### src/rtl/fpu_tag_rob.sv
// fpu_tag_rob
//   Reorder buffer in front of the ray-plane intersection FPU slices.
//   Hands out tags in allocation order. The FMA, DIV and CMP slices return
//   tagged results out of order, and the block retires them in allocation
//   order.
//
// Ports
//   clk_i, rst_ni                       clock, async active-low reset
//   alloc_valid_i / alloc_ready_o       tag request handshake
//   alloc_tag_o                         tag granted on the handshake
//   {fma,div,cmp}_{valid,tag,result,status}_i
//                                       result write ports (always accepted)
//   ret_valid_o / ret_ready_i           in-order retire handshake
//   ret_tag_o, ret_result_o, ret_status_o
//                                       head entry, zero when not valid
//   count_o                             occupied entries
//   err_o                               one-cycle pulse after an illegal write
module fpu_tag_rob #(
  parameter int Depth       = 32,
  parameter int DataWidth   = 32,
  parameter int StatusWidth = 5
) (
  input  logic                   clk_i,
  input  logic                   rst_ni,
  input  logic                   alloc_valid_i,
  output logic                   alloc_ready_o,
  output logic [4:0]             alloc_tag_o,
  input  logic                   fma_valid_i,
  input  logic [4:0]             fma_tag_i,
  input  logic [DataWidth-1:0]   fma_result_i,
  input  logic [StatusWidth-1:0] fma_status_i,
  input  logic                   div_valid_i,
  input  logic [4:0]             div_tag_i,
  input  logic [DataWidth-1:0]   div_result_i,
  input  logic [StatusWidth-1:0] div_status_i,
  input  logic                   cmp_valid_i,
  input  logic [4:0]             cmp_tag_i,
  input  logic [DataWidth-1:0]   cmp_result_i,
  input  logic [StatusWidth-1:0] cmp_status_i,
  output logic                   ret_valid_o,
  input  logic                   ret_ready_i,
  output logic [4:0]             ret_tag_o,
  output logic [DataWidth-1:0]   ret_result_o,
  output logic [StatusWidth-1:0] ret_status_o,
  output logic [5:0]             count_o,
  output logic                   err_o
);

  localparam int AW      = $clog2(Depth);
  localparam int NPorts  = 3;  // index order is write priority: FMA, DIV, CMP

  typedef logic [AW-1:0] idx_t;

  idx_t                   head_q, tail_q;
  logic [5:0]             count_q;
  logic [Depth-1:0]       pending_q, done_q;
  logic [Depth-1:0]       pending_d, done_d;
  logic                   err_q;
  logic [DataWidth-1:0]   result_q [Depth];
  logic [StatusWidth-1:0] status_q [Depth];

  // Result ports gathered into arrays so priority and legality are one loop.
  logic [NPorts-1:0]      wr_valid;
  logic [4:0]             wr_tag    [NPorts];
  logic [DataWidth-1:0]   wr_result [NPorts];
  logic [StatusWidth-1:0] wr_status [NPorts];
  idx_t                   wr_idx    [NPorts];
  logic [NPorts-1:0]      wr_in_range, wr_coll, wr_ok;

  logic alloc_fire, ret_fire, err_d;

  assign wr_valid     = {cmp_valid_i, div_valid_i, fma_valid_i};
  assign wr_tag[0]    = fma_tag_i;
  assign wr_tag[1]    = div_tag_i;
  assign wr_tag[2]    = cmp_tag_i;
  assign wr_result[0] = fma_result_i;
  assign wr_result[1] = div_result_i;
  assign wr_result[2] = cmp_result_i;
  assign wr_status[0] = fma_status_i;
  assign wr_status[1] = div_status_i;
  assign wr_status[2] = cmp_status_i;

  // Both flags come from registered state only, so a retire in a full cycle
  // does not open allocation until the next cycle.
  assign alloc_ready_o = (count_q != 6'(Depth));
  assign alloc_tag_o   = 5'(tail_q);
  assign ret_valid_o   = (count_q != 6'd0) && done_q[head_q];
  assign ret_tag_o     = ret_valid_o ? 5'(head_q) : 5'd0;
  assign ret_result_o  = ret_valid_o ? result_q[head_q] : '0;
  assign ret_status_o  = ret_valid_o ? status_q[head_q] : '0;
  assign count_o       = count_q;
  assign err_o         = err_q;

  assign alloc_fire = alloc_valid_i && alloc_ready_o;
  assign ret_fire   = ret_valid_o && ret_ready_i;

  // Write legality: the tag must be in range, allocated and not yet done.
  // A port that shares its tag with a higher-priority valid port is dropped.
  // NOTE: combinational blocks use blocking '=' and assign every output a
  // default first so that no path can infer a latch.
  always_comb begin
    wr_coll     = '0;
    wr_ok       = '0;
    wr_in_range = '0;
    err_d       = 1'b0;
    for (int p = 0; p < NPorts; p++) begin
      wr_idx[p]      = wr_tag[p][AW-1:0];
      wr_in_range[p] = (int'(wr_tag[p]) < Depth);
      for (int q = 0; q < p; q++) begin
        if (wr_valid[q] && (wr_tag[q] == wr_tag[p])) wr_coll[p] = 1'b1;
      end
      wr_ok[p] = wr_valid[p] && !wr_coll[p] && wr_in_range[p] &&
                 pending_q[wr_idx[p]] && !done_q[wr_idx[p]];
      if (wr_valid[p] && !wr_ok[p]) err_d = 1'b1;
    end
  end

  // Entry flags. The tail slot is never pending while not full and the
  // head slot is already done, so alloc, writes and retire never collide.
  always_comb begin
    pending_d = pending_q;
    done_d    = done_q;
    if (alloc_fire) begin
      pending_d[tail_q] = 1'b1;
      done_d[tail_q]    = 1'b0;
    end
    for (int p = 0; p < NPorts; p++) begin
      if (wr_ok[p]) done_d[wr_idx[p]] = 1'b1;
    end
    if (ret_fire) begin
      pending_d[head_q] = 1'b0;
      done_d[head_q]    = 1'b0;
    end
  end

  // NOTE: sequential state uses non-blocking '<=' only.
  always_ff @(posedge clk_i or negedge rst_ni) begin
    if (!rst_ni) begin
      head_q    <= '0;
      tail_q    <= '0;
      count_q   <= '0;
      pending_q <= '0;
      done_q    <= '0;
      err_q     <= 1'b0;
    end else begin
      pending_q <= pending_d;
      done_q    <= done_d;
      err_q     <= err_d;
      if (alloc_fire) tail_q <= tail_q + idx_t'(1);
      if (ret_fire)   head_q <= head_q + idx_t'(1);
      if (alloc_fire && !ret_fire)      count_q <= count_q + 6'd1;
      else if (!alloc_fire && ret_fire) count_q <= count_q - 6'd1;
    end
  end

  // NOTE: the payload storage has no reset; done_q gates every read, and the
  // retire outputs are forced to zero whenever the head entry is not valid.
  always_ff @(posedge clk_i) begin
    for (int p = 0; p < NPorts; p++) begin
      if (wr_ok[p]) begin
        result_q[wr_idx[p]] <= wr_result[p];
        status_q[wr_idx[p]] <= wr_status[p];
      end
    end
  end

endmodule

### config.mk
export PLATFORM = asap7
export DESIGN_NAME = fpu_tag_rob
export DESIGN_NICKNAME = d
export VERILOG_FILES = /design/src/rtl/fpu_tag_rob.sv
export SDC_FILE = /design/constraint.sdc
export NUM_CORES = 2
export LEC_CHECK = 0
export BUFFER_PORTS_ARGS = -buffer_cell BUFx2_ASAP7_75t_R
export CAP_MARGIN = 5
export CELL_PAD_IN_SITES_DETAIL_PLACEMENT = 1
export CELL_PAD_IN_SITES_GLOBAL_PLACEMENT = 2
export CORE_ASPECT_RATIO = 0.5
export CORE_MARGIN = 1.5
export CORE_UTILIZATION = 47
export CORNER = BC
export CTS_BUF_LIST = BUFx8_ASAP7_75t_R
export DETAILED_ROUTE_END_ITERATION = 10
export PLACE_DENSITY_LB_ADDON = 0.1
export SLEW_MARGIN = 20
export SYNTH_ARGS = -nofsm -noshare
export SYNTH_HDL_FRONTEND = slang
export SYNTH_SLANG_ARGS = --single-unit
### constraint.sdc
# times in ps, capacitances in fF
create_clock -name clk_i -period 890 [get_ports clk_i]
set_input_delay 44.5 -clock clk_i [delete_from_list [all_inputs] [get_ports clk_i]]
set_output_delay 44.5 -clock clk_i [all_outputs]
set_load 0.5 [all_outputs]
; Word level (Yosys, flattened, before mapping)
; Memories as Yosys holds them, arrays and structs flattened.
; Cells that the tools add are included.
[classes]
n_eq_ne = 4
addsub = 4
n_lt_le_gt_ge = 10
n_bitwise = 9
muxes = 48
reduce_logical = 36
[op_table]
columns = op, count
row1 = 2-to-1 mux 32 bit, 8
row2 = OR 32 bit, 4
row3 = AND 32 bit, 3
row4 = inverter 32 bit, 2
row5 = binary-select mux 1 bit (select 5 bit), 7
row6 = < comparator 5 x 6 -> 1 bit (second input constant), 5
row7 = demux 1 bit (select 5 bit), 5
row8 = greater-or-equal comparator 5 x 1 -> 1 bit (second input constant), 5
row9 = logical AND 1 bit, 24
row10 = 2-to-1 mux 1 bit, 24
row11 = equality test 5 bit, 3
row12 = 2-to-1 mux 6 bit, 2
row13 = adder 5 x 1 -> 5 bit (second input constant), 2
row14 = logical NOT 1 bit, 10
row15 = 2-to-1 mux 5 bit, 2
row16 = adder 6 x 1 -> 6 bit (second input constant), 1
row17 = != test 6 bit (second input constant), 1
row18 = nonzero test 6 bit, 1
row19 = subtractor 6 x 1 -> 6 bit (second input constant), 1
row20 = nonzero test 2 bit, 1
[totals]
input_bits = 133
mem_count = 2
ram_bits = 1184
regBits = 81
[mem_list]
columns = name, words, width, read_ports, rd_clocked_by_memory_dff, write_ports, line_no
row1 = result_q, 32, 32, 1, 0, 3, 59  ; logic [DataWidth-1:0] result_q [Depth];
row2 = status_q, 32, 5, 1, 0, 3, 60  ; logic [StatusWidth-1:0] status_q [Depth];

; Logic depth before layout (Yosys ltp)
[depth]
word_depth = 15
mapped_depth = 15
ltp_nobuf = 11

; Worst setup path before layout
; OpenSTA, ideal clock, no wires.
[synth_path]
path_kind = flip-flop to flip-flop
startpoint = register head_q[1]
endpoint = register count_q[4], in the netlist count_o[4]
t_required_ps = 875.3
setup_slack_ps = 549.6
setup_ps = 14.7
period_less_slack_ps = 340.4
arrival_time_ps = 325.7
path_buffers = 3
path_stages_with_launch = 15
path_cell_list = DFFASRHQNx1 BUFx2 BUFx2 AND2x2 AOI21x1 AO33x2 OR5x1 OA22x2 BUFx2 AOI21x1 FAx1 INVx1 AND4x1 AO32x1 XNOR2x2
[synth_via]
elab_chain_len = 7
word_cells_on_any_way = 9
[synth_rtl]
columns = item, line_no
row1 = start: declaration, 54  ; idx_t head_q, tail_q;
row2 = start signal: assignment, 150  ; if (ret_fire) head_q <= head_q + idx_t'(1);
row3 = binary-select mux 1 bit (select 5 bit) (*), 87  ; assign ret_valid_o = (count_q != 6'd0) && done_q[head_q];
row4 = 2-to-1 mux 1 bit (not written as such) (*), 87
row5 = logical AND 1 bit (*), 87
row6 = logical AND 1 bit (*), 95  ; assign ret_fire = ret_valid_o && ret_ready_i;
row7 = logical NOT 1 bit, 151  ; if (alloc_fire && !ret_fire) count_q <= count_q + 6'd1;
row8 = logical AND 1 bit, 151
row9 = 2-to-1 mux 6 bit or nonzero test 2 bit (tied branches), --
row10 = end signal: assignment, 151
row11 = end signal: assignment, 152  ; else if (!alloc_fire && ret_fire) count_q <= count_q - 6'd1;
row12 = end: declaration, 55  ; logic [5:0] count_q;
; Every way passes the cells marked *; elsewhere a longest branch is shown, timed or not. The select of a mux whose other input is x is not followed.
; A chain may end at the register's enable or synchronous reset.

; Final worst setup path
[layout_path]
startpoint = register head_q[1]
endpoint = output ret_result_o[1]
[layout_via]
elab_chain_len = 4
word_cells_on_any_way = 5
[layout_rtl]
columns = item, line_no
row1 = binary-select mux 1 bit (select 5 bit), 87
row2 = 2-to-1 mux 1 bit (not written as such), 87
row3 = logical AND 1 bit, 87
row4 = 2-to-1 mux 32 bit (*), 89  ; assign ret_result_o = ret_valid_o ? result_q[head_q] : '0;
row5 = end: declaration, 43  ; output logic [DataWidth-1:0] ret_result_o,
; Marked as above.

==> key figures <==
Status
  • Outcome: finished clean

Worst setup path
  • Crit path max-delay cell type: DFFASRHQNx1
  • Largest stage delay, worst path: 85 ps
  • Reg2reg end: result_q[23][9]
  • R2R setup slack: 291 ps
  • Register-to-Register Path Depth: 10
  • WP data arrival: 612 ps
  • Critical Path Sink Type: output pin
  • CP bufs+invs: 5
  • CP Max Fanout: 80
  • Crit-path cells: BUFx6f, BUFx6f, BUFx3, BUFx6f, OA211x2, OA21x2, OR4x1, OA21x2, BUFx2
  • Worst path most repeated cell: BUFx6f
  • CP Class: reg -> out
  • CP startpoint kind: register
  • Crit path max-delay family: buffers and inverters
  • Critical Path RT: 846 ps
  • R2r startpoint: pending_q[23]
  • Worst setup startpoint: head_q[1]

Timing
  • Final WS setup: 234 ps
  • Endpoints failing setup: 0
  • Unrepaired setup endpoints after global routing: no
  • Final worst-path cycle share: 73.7%
  • Setup TNS: 0 ps
  • Worst slew margin: 0.870%
  • Max Slew Vio Count: 0
  • Clk_skew: 6.38 ps
  • Fin. Hold Viols: 0
  • Minimum clock period: 656 ps
  • Slew @ Worst Pin: 317 ps
  • FMAX: 1.52 GHz

Hold path
  • Hold_sp: cmp_result_i[13]
  • Hold Crit Class: in -> reg
  • WHS Endpoint: result_q[6][13]
  • Worst hold stages: 6

CTS
  • Clk Latency, worst-skew pair: 108 ps
  • Post-CTS setup buffer count: 0
  • Clock Sinks: 1,265
  • CTS tree: built
  • Max clock buf depth: 4
  • CTS clk-pin slew, worst paths: 13 ps
  • CTS Root Cell: BUFx8
  • Hold_buf cts: 210
  • H-tree depth: 4
  • Num CTS Buffers: 160
  • Cts repair resizes: 0

Global route
  • Most Used Layer, Global Route: M2
  • M2 usage: 49.8%
  • Number of global-route vias before repair: 129,587
  • GR Util M3: 41.3%
  • GR Overflow Total: 0
  • First-pass GRT wire length: 104 mm
  • Overall Global Routing Usage: 22.5%
  • Largest net degree at the start of global routing: 137
  • M4 usage: 13.0%

Detailed routing
  • Via Count: 161,657
  • Avg Vias per Cell: 11.9
  • Drc violations: 0
  • Antenna Nets Post-Route: 0
  • Avg WL per Cell: 5.86 um
  • First drt pass iteration count: 6
  • Routed WL: 79.7 mm
  • 1st-iter DRT viols: 4,963

Die
  • Die Ht: 45.5 um
  • Cell Rows: 156
  • Die X: 87.9 um
  • Core area: 0.00358 mm2
  • Die area: 0.00400 mm2
  • Ports: 189
  • Initial core utilization: 47.4%

Power
  • Lkg Pwr: 1070 nW
  • PwrDens: 8500 mW/mm2
  • Maximum vdd drop: 2.68 mV

Finish
  • Most frequent cells in the layout: OA21x2 (1,864), INVx1 (1,213), DFFHQNx1 (1,184), AND4x1 (1,050), OA211x2 (798)
  • Area grow syn2layout: -1.43%
  • Fillers: 23,122
  • Share of layout cells above drive strength 1: 42.0%
  • Diode count: 0
  • Most common cell after layout, fill and taps aside: OA21x2
  • Final-stage net count: 13,071

Synthesis
  • Post-synth ARST share: 6.40%
  • Complex-gate fraction of the synthesized area: 40.0%
  • Xor/xnor share of the synthesized area: 0.227%
  • Area share of and/or/nand/nor cells after synthesis: 25.1%
  • Adder-cell share of the synthesized area: 0.0120%
  • Synth cell types: 49
  • Sequential area share after synthesis: 22.2%
  • Yosys reg bits: 1,265
  • Largest family of logic cells by synthesized area: compound AO/OA/AOI/OAI gates
  • Synth warnings: 1
  • Avg Cell Area, Syn: 0.121 um2
  • Cells after Synth: 14,012
  • Top FF cell, synth: DFFHQNx1
  • Synthesized area: 0.00169 mm2

Placed design
  • Post-DP HPWL: 50.6 mm
  • # port buffers: 188
  • Pre-CTS setup slack: 223 ps
  • RePlAce Congestion: 0.664

Job
  • Max_cap viols: 0
==> how the worst max path moves through the flow <==
stage / endpoint / slack [ps] / depth (start not counted)
2_1_floorplan: count_o[4] / 550 / 14
3_3_place_gp: result_q[20][9] / 223 / 10
3_5_place_dp: status_q[25][0] / 223 / 11
4_1_cts: ret_result_o[18] / 200 / 8
5_1_grt: ret_result_o[17] / 238 / 9
6_report: ret_result_o[1] / 234 / 9
==> cell families after synthesis <==
| kind of cell | count (synthesis) |
|---|---|
| adder cells (fa/ha/maj) | 1 |
| flip-flops | 1265 |
| AO/OA/AOI/OAI | 4983 |
| other | 1 |
| XOR/XNOR | 24 |
| buffers and inverters | 3289 |
| AND/OR/NAND/NOR | 4449 |
==> tightest hold or removal path: cells and delay by family <==
kind / cells / cell delay (ps)
buf+inv: 4 / 54
compound gates: 2 / 20
==> stage by stage <==
| step | hold WS [ps] | cell area [um2] | util (%) | power [mW] | std cells |
|---|---|---|---|---|---|
| 4_1_cts | 0.0143 | 1660 | 46.5 | 13.9 | 13562 |
| 5_1_grt | 4.77 | 1670 | 46.7 | 14.4 | 13589 |
| 3_5_place_dp | 42.9 | 1610 | 45.0 | 12.1 | 13087 |
| 6_report | 6.09 | 1670 | 46.7 | 14.2 | 13589 |
| 3_3_place_gp | 42.5 | 1610 | 44.9 | 12.0 | 13078 |
| 2_1_floorplan | 27.6 | 1700 | - | 10.7 | 14092 |
==> power by group <==
part / switching (mW) / internal (mW) / total [mW]
Clock: 0.928 / 1.01 / 1.94
Combinational: 4.04 / 3.55 / 7.59
Sequential: 0.638 / 4.03 / 4.67
Total: 5.61 / 8.59 / 14.2
==> registers in the layout, indices dropped and copies added (netlist names) <==
signal and flops:
alloc_tag_o 5, status_q 160, pending_q 32, result_q 1024, count_o 6, head_q 5
err_o 1, done_q 32
==> cell usage after synthesis, types with 178 or more instances <==
| cell | count | share of area (%) |
|---|---|---|
| INVx1 | 1153 | 3.0 |
| AO31x2 | 481 | 6.6 |
| OA31x2 | 426 | 5.5 |
| OA211x2 | 798 | 5.5 |
| OA21x2 | 1864 | 11 |
| AND3x1 | 417 | 2.2 |
| OR2x2 | 496 | 2.6 |
| OAI21x1 | 178 | 1.2 |
| BUFx2 | 1970 | 8.5 |
| AO221x1 | 356 | 3.1 |
| AND4x1 | 1053 | 6.3 |
| OR3x1 | 547 | 2.8 |
| DFFHQNx1 | 1184 | 20 |
| OR4x1 | 743 | 4.5 |
| NAND2x1 | 754 | 3.9 |
| AO32x1 | 231 | 1.6 |
| AO21x1 | 181 | 0.93 |
==> cell type report <==
cell class              count  area, um2  area share (%)
flip-flops and latches   1265        376            22.5
tie cells                  81       3.54           0.212
clock buffers             197       34.5            2.06
clock inverters            68       3.08           0.184
inverters                1155       50.6            3.03
multi-input cells        9457       1110            66.4
repair buffers            817       77.1            4.62
well taps                 549       16.0           0.959
==> routing by layer <==
| layer | up-vias | routed length [um] | part of all wire, % |
|---|---|---|---|
| M1 | 49898 | - | - |
| M2 | 90922 | 25600 | 32 |
| M3 | 18689 | 34400 | 43 |
| M4 | 1993 | 15700 | 20 |
| M5 | 135 | 3580 | 4.5 |
| M6 | 20 | 279 | 0.35 |
| M7 | - | 109 | 0.14 |
Power figures use the tool's default switching activity.
